## src/rtl/scratch_pad_pkg.sv

```systemverilog
// Shared scratch pad definitions: geometry, log2 helper and stream-port state encoding.
package scratch_pad_pkg;

   function automatic int sp_clog2(input int value);
      int r;
      r = 0;
      while ((1 << r) < value) r++;
      return r;
   endfunction

   localparam int SP_WIDTH      = 64;
   localparam int SP_WORDS      = 4096;
   localparam int SP_ADDR_WIDTH = sp_clog2(SP_WORDS);

   typedef logic [1:0] sp_state_t;

   localparam sp_state_t ST_IDLE  = 2'd0;
   localparam sp_state_t ST_ISSUE = 2'd1;
   localparam sp_state_t ST_DRAIN = 2'd2;

endpackage

```

## src/rtl/scratch_pad_stream_port_fifo.sv

```systemverilog
// First-word fall-through FIFO holding read responses until the consumer takes them.
module sync_fifo_fwft
   import scratch_pad_pkg::*;
#(
   parameter int WIDTH = SP_WIDTH,
   parameter int DEPTH = 8
) (
   input  logic             clk,
   input  logic             rst,
   input  logic             i_push,
   input  logic [WIDTH-1:0] i_din,
   input  logic             i_pop,
   output logic [WIDTH-1:0] o_dout,
   output logic             o_empty,
   output logic             o_full
);

   localparam int IDX_BITS = sp_clog2(DEPTH);
   localparam int PTR_BITS = IDX_BITS + 1;

   logic [WIDTH-1:0]    r_mem [DEPTH];
   logic [PTR_BITS-1:0] r_wptr;
   logic [PTR_BITS-1:0] r_rptr;
   logic                w_do_push;
   logic                w_do_pop;

   // Extra pointer bit distinguishes full from empty when the indices match.
   assign o_empty   = (r_wptr == r_rptr);
   assign o_full    = (r_wptr[IDX_BITS-1:0] == r_rptr[IDX_BITS-1:0]) &&
                      (r_wptr[PTR_BITS-1] != r_rptr[PTR_BITS-1]);
   assign w_do_push = i_push && !o_full;
   assign w_do_pop  = i_pop && !o_empty;
   assign o_dout    = r_mem[r_rptr[IDX_BITS-1:0]];

   always_ff @(posedge clk or posedge rst) begin
      if (rst) begin
         r_wptr <= '0;
         r_rptr <= '0;
      end else begin
         if (w_do_push) r_wptr <= r_wptr + PTR_BITS'(1);
         if (w_do_pop)  r_rptr <= r_rptr + PTR_BITS'(1);
      end
   end

   always_ff @(posedge clk) begin
      if (w_do_push) r_mem[r_wptr[IDX_BITS-1:0]] <= i_din;
   end

endmodule

```

## src/rtl/scratch_pad_stream_port.sv

```systemverilog
// Burst front-end for one scratch pad port: splits commands into single-word
// requests and returns read data as a credit-limited ready/valid stream.
//
//   state    | meaning
//   ---------+--------------------------------------------------------
//   ST_IDLE  | cmd_ready high, waiting for a burst command
//   ST_ISSUE | issuing one word request per cycle while allowed
//   ST_DRAIN | all reads issued, waiting for every word to be consumed
module scratch_pad_stream_port
   import scratch_pad_pkg::*;
#(
   parameter int WIDTH       = SP_WIDTH,
   parameter int ADDR_WIDTH  = SP_ADDR_WIDTH,
   parameter int LEN_WIDTH   = 13,
   parameter int CREDITS     = 8,
   parameter int CREDIT_BITS = sp_clog2(CREDITS) + 1
) (
   input  logic                  clk,
   input  logic                  rst,
   input  logic                  cmd_valid,
   output logic                  cmd_ready,
   input  logic                  cmd_write,
   input  logic [ADDR_WIDTH-1:0] cmd_addr,
   input  logic [LEN_WIDTH-1:0]  cmd_len,
   input  logic                  wdata_valid,
   output logic                  wdata_ready,
   input  logic [WIDTH-1:0]      wdata,
   output logic                  rdata_valid,
   input  logic                  rdata_ready,
   output logic [WIDTH-1:0]      rdata,
   output logic                  busy,
   output logic                  done,
   output logic                  sp_rd_en,
   output logic                  sp_wr_en,
   output logic [ADDR_WIDTH-1:0] sp_addr,
   output logic [WIDTH-1:0]      sp_d,
   input  logic                  sp_full,
   input  logic                  sp_valid,
   input  logic [WIDTH-1:0]      sp_q,
   output logic                  sp_stall
);

   localparam logic [CREDIT_BITS-1:0] C_CREDITS = CREDIT_BITS'(CREDITS);

   sp_state_t              r_state;
   logic [ADDR_WIDTH-1:0]  r_addr;
   logic [LEN_WIDTH-1:0]   r_remain;
   logic                   r_write;
   logic                   r_done;
   logic [CREDIT_BITS-1:0] r_reserved;

   logic w_issue;
   logic w_rd_issue;
   logic w_wr_issue;
   logic w_last;
   logic w_push;
   logic w_pop;
   logic w_fifo_empty;
   logic w_fifo_full;

   // Issue is combinational on sp_full so a request never lands on a full port.
   assign w_issue    = (r_state == ST_ISSUE) && !sp_full &&
                       (r_write ? wdata_valid : (r_reserved < C_CREDITS));
   assign w_wr_issue = w_issue && r_write;
   assign w_rd_issue = w_issue && !r_write;
   assign w_last     = (r_remain == LEN_WIDTH'(1));
   assign w_pop      = !w_fifo_empty && rdata_ready;
   // Responses arriving with no reservation outstanding are dropped.
   assign w_push     = sp_valid && !w_fifo_full && (r_reserved != '0);

   assign cmd_ready   = (r_state == ST_IDLE);
   assign busy        = (r_state != ST_IDLE);
   assign done        = r_done;
   assign wdata_ready = w_wr_issue;
   assign sp_wr_en    = w_wr_issue;
   assign sp_rd_en    = w_rd_issue;
   assign sp_addr     = r_addr;
   assign sp_d        = wdata;
   assign sp_stall    = w_fifo_full;
   assign rdata_valid = !w_fifo_empty;

   always_ff @(posedge clk or posedge rst) begin
      if (rst) begin
         r_state  <= ST_IDLE;
         r_addr   <= '0;
         r_remain <= '0;
         r_write  <= 1'b0;
         r_done   <= 1'b0;
      end else begin
         r_done <= 1'b0;
         case (r_state)
            ST_IDLE: begin
               if (cmd_valid) begin
                  r_addr   <= cmd_addr;
                  r_remain <= cmd_len;
                  r_write  <= cmd_write;
                  if (cmd_len == '0) r_done  <= 1'b1;
                  else               r_state <= ST_ISSUE;
               end
            end
            ST_ISSUE: begin
               if (w_issue) begin
                  r_addr   <= r_addr + ADDR_WIDTH'(1);
                  r_remain <= r_remain - LEN_WIDTH'(1);
                  if (w_last) begin
                     if (r_write) begin
                        r_done  <= 1'b1;
                        r_state <= ST_IDLE;
                     end else begin
                        r_state <= ST_DRAIN;
                     end
                  end
               end
            end
            ST_DRAIN: begin
               if (r_reserved == '0) begin
                  r_done  <= 1'b1;
                  r_state <= ST_IDLE;
               end
            end
            default: r_state <= ST_IDLE;
         endcase
      end
   end

   // A credit is held from read issue until the word is handed to the consumer.
   always_ff @(posedge clk or posedge rst) begin
      if (rst) begin
         r_reserved <= '0;
      end else begin
         case ({w_rd_issue, w_pop})
            2'b10:   r_reserved <= r_reserved + CREDIT_BITS'(1);
            2'b01:   if (r_reserved != '0) r_reserved <= r_reserved - CREDIT_BITS'(1);
            default: r_reserved <= r_reserved;
         endcase
      end
   end

   sync_fifo_fwft #(
      .WIDTH (WIDTH),
      .DEPTH (CREDITS)
   ) u_rsp_fifo (
      .clk     (clk),
      .rst     (rst),
      .i_push  (w_push),
      .i_din   (sp_q),
      .i_pop   (w_pop),
      .o_dout  (rdata),
      .o_empty (w_fifo_empty),
      .o_full  (w_fifo_full)
   );

endmodule
```

## config.mk

```make
export PLATFORM = asap7
export DESIGN_NAME = scratch_pad_stream_port
export DESIGN_NICKNAME = d
export VERILOG_FILES = /design/src/rtl/scratch_pad_pkg.sv /design/src/rtl/scratch_pad_stream_port_fifo.sv /design/src/rtl/scratch_pad_stream_port.sv
export SDC_FILE = /design/constraint.sdc
export NUM_CORES = 1
export LEC_CHECK = 0
export ABC_AREA = 1
export BUFFER_PORTS_ARGS = -buffer_cell BUFx2_ASAP7_75t_R
export CORE_MARGIN = 0.5
export CORE_UTILIZATION = 54
export CORNER = WC
export CTS_BUF_LIST = BUFx8_ASAP7_75t_R BUFx16f_ASAP7_75t_R
export DETAILED_ROUTE_END_ITERATION = 10
export HOLD_SLACK_MARGIN = 6.0
export PLACE_DENSITY = 0.74
export SYNTH_ARGS = -nofsm -noshare
export SYNTH_HDL_FRONTEND = slang
export SYNTH_SLANG_ARGS = --single-unit
export TNS_END_PERCENT = 10
```

## constraint.sdc

```tcl
# times in ps, capacitances in fF
create_clock -name clk -period 570 [get_ports clk]
set_clock_uncertainty 20 [all_clocks]
set_input_delay 114 -clock clk [delete_from_list [all_inputs] [get_ports clk]]
set_output_delay 114 -clock clk [all_outputs]
set_load 2 [all_outputs]
```

==> run_results.csv <==
group,metric,value,unit
cts,cts_tree,"done",
drt,drt-initial-drc-count,516,
die,rows,101,
synthesis,avgSynthCellArea,0.125,µm²
die,coreArea,748,µm²
global_routing,grt_max_degree,65,
sta,worst_slew_pin_slew,242,ps
drt,dr_wl_m3,4470,µm
synthesis,async_reset_ff_frac,0.0741,
synthesis,yosysSeqAreaShare,0.404,
drt,wl_m4,852,µm
final_layout,regArea,165,µm²
sta,setup_slack,-112,ps
sta,hold_ws,12.6,ps
final_layout,multiInputGateArea,197,µm²
power,ir_drop,0.00621,V
setup_path,rr_worst_depth,11,
die,initial_utilization,0.545,
drt,via_per_inst,7.68,
synthesis,yosysWarnings,1,
cts,htreeDepth,1,
drt,dr.pass1.iters,4,
global_routing,grt_overflow,0,
sta,fin_setup_tns,-27305,ps
flow_run,drv_cap,0,
final_layout,fin_cells,3745,
sta,setup_viol,581,
drt,wl_per_cell,2.36,µm
synthesis,ys_top_cells_by_area,"DFFHQNx1 37%, OAI21x1 15%, AO21x1 13%, OA21x2 5.2%, NAND2x1 4.8%",
final_layout,diodes,0,
global_routing,grt_first_pass_wirelength,13700,µm
sta,max_slew_margin,0.243,
drt,wl_m2,3330,µm
run_status,violations,"setup timing",
run_status,status,"finished, violations left",
placement,dp_hpwl,5650,µm
placement,dp.cells,3554,
cts,root_buffer,"BUFx8",
die,dieWidth,28.5,µm
sta,final_hold_viol_count,0,
die,pin_count,309,
placement,gp_congestion,0.561,
synthesis,syn-instance-count,3267,
drt,drcViolationCount,0,
sta,grt_setup_unrepaired,"yes",
power,p_leak,5120,nW
setup_path,end_kind,"output pin",
die,die_h,28.5,µm
hold_path,holdPathStages,3,
cts,cts_sinks,553,
synthesis,synthTopCellsByCount,"601 x AO21x1, 533 x OAI21x1, 512 x DFFHQNx1",
cts,clock_latency,149,ps
drt,routed_wl,8860,µm
final_layout,n_fill_cell,3850,
cts,clock_path_buffers,3,
cts,cts_buffers,31,
sta,timing.final.crit_period,682,ps
hold_path,hold_class,"input port to flop",
synthesis,synth-main-ff-cell,"DFFHQNx1",
final_layout,fin_nets,3630,
sta,finalCritPeriodShare,1.20,
synthesis,synthDistinctLibCells,36,
setup_path,cp_max_fo,10,
final_layout,syn_to_final_growth,10.4,%
drt,vias,28775,
synthesis,synth_top_area_frac,0.366,
placement,portBuffers,180,
synthesis,ys_ff_latch,553,
power,powerDensity,12500,nW/µm²
setup_path,worstPathRequired,436,ps
die,die_area,811,µm²
setup_path,arrival,548,ps
setup_path,cp-start-kind,"flop",
cts,cts.clk_slew.worst_paths,26,ps
synthesis,syn-cell-area,408,µm²
synthesis,yosys.cell_count.top_type,"AO21x1",
setup_path,worst-setup-path-type,"flop to output pin",
sta,fmax,1470,MHz
synthesis,synth_area_leader_cell,"DFFHQNx1",
sta,slew_viol_final,0,
global_routing,track_usage,0.129,
final_layout,layout-drive-gt1-share,0.218,
global_routing,grt_pass1_vias,26698,
drt,ant_nets,0,
## stage by stage
stage	utilization	setup slack (ps)	total power [mW]	area, µm²
floorplan	-	21.9	4.35	410
global placement	0.559	-6.80	4.74	418
detailed placement	0.559	-7.46	4.79	418
CTS	0.598	-106	5.58	447
global route	0.602	-131	5.82	450
finish	0.602	-112	5.62	450
## cell usage in the layout (no fill, tap or decap), types with 3 or more instances in the layout
master,synthesis,layout
XOR2x2,13,13
DFFHQNx1,512,512
NOR2x1,155,154
BUFx4f,14,11
INVx1,441,438
INVx2,1,12
AO22x1,3,3
BUFx8,0,9
OR3x1,8,7
BUFx5,0,10
NAND3x1,7,7
XNOR2x2,5,5
AND3x1,14,13
DFFASRHQNx1,41,41
BUFx12f,7,36
OAI22x1,3,3
INVx4,1,5
BUFx16f,0,30
OA21x2,206,206
INVx3,0,8
AOI22x1,5,5
NAND2x2,7,8
OAI21x1,533,533
TIEHIx1,1,41
AO21x1,601,600
BUFx3,69,62
NOR3x1,4,4
NAND2x1,222,221
BUFx6f,4,42
BUFx10,0,12
AND2x2,15,15
AOI21x1,142,142
BUFx2,222,261
## sequential cells by signal, summed over array words and instances, names as in the netlist
| name | flops |
|---|---|
| r_state | 2 |
| u_rsp_fifo.r_mem | 512 |
| sp_addr | 12 |
| r_remain | 13 |
| r_write | 1 |
| u_rsp_fifo.r_wptr | 4 |
| done | 1 |
| r_reserved | 4 |
| u_rsp_fifo.r_rptr | 4 |
## power breakdown
group | internal, mW | total [mW] | switching, mW
Clock | 0.310 | 0.625 | 0.315
Sequential | 1.67 | 1.92 | 0.250
Combinational | 1.45 | 3.08 | 1.62
Total | 3.43 | 5.62 | 2.19
## critical path, cell delays in order (launching register included)
cell	delay [ps]
DFFASRHQNx1	97
BUFx6f	42
BUFx12	50
BUFx12f	37
AO21x1	31
AO21x1	43
AOI21x1	24
AO21x1	32
BUFx2	33
## metal layers
| metal | up-vias | share of wire | track usage |
|---|---|---|---|
| M1 | 10976 | - | - |
| M2 | 15817 | 0.38 | 0.318 |
| M3 | 1674 | 0.50 | 0.275 |
| M4 | 278 | 0.096 | 0.0144 |
| M5 | 30 | 0.022 | 0.0177 |
| M6 | 0 | 0.00079 | 0.00179 |
| M7 | - | 0 | 0 |
## cell type report
type	instances	area share
inverters	443	0.0440
clock inverters	22	0.00434
multi-input cells	1953	0.438
repair inverters	5	0.00123
well taps	253	0.0164
flip-flops and latches	553	0.366
tie cells	41	0.00398
repair buffers	440	0.103
clock buffers	35	0.0227
## worst paths after layout
kind / from / to / slack (ps)
max in group asynchronous: rst / r_remain[3]$_DFFE_PP0P_ / 344
min in group asynchronous: rst / sp_addr[4]$_DFFE_PP0P_ / 26
min reg2reg: sp_addr[3]$_DFFE_PP0P_ / sp_addr[3]$_DFFE_PP0P_ / 64
max: u_rsp_fifo.r_rptr[0]$_DFFE_PP0P_ / rdata[31] / -112
min: cmd_addr[6] / sp_addr[6]$_DFFE_PP0P_ / 13
max reg2reg: u_rsp_fifo.r_rptr[0]$_DFFE_PP0P_ / u_rsp_fifo.r_mem[7][42]$_DFFE_PP_ / -96
## kinds of logic after synthesis
group                    synth area share
AO/OA/AOI/OAI                       0.379
buffers and inverters               0.112
flip-flops                          0.404
AND/OR/NAND/NOR                    0.0968
XOR/XNOR                          0.00708
adder cells (fa/ha/maj)          0.000500
other                            0.000107
## what timing repair did
action | 4_1_cts | 5_1_grt
setup buffers | 13 | 3
gates cloned | 14 | 6
endpoints found under the setup margin | 126 | 585
hold buffers | 93 | 5
pin swaps | 8 | 5
endpoints found under the hold margin | 236 | 9
gates resized for setup | 215 | 35
Power figures use the tool's default switching activity.
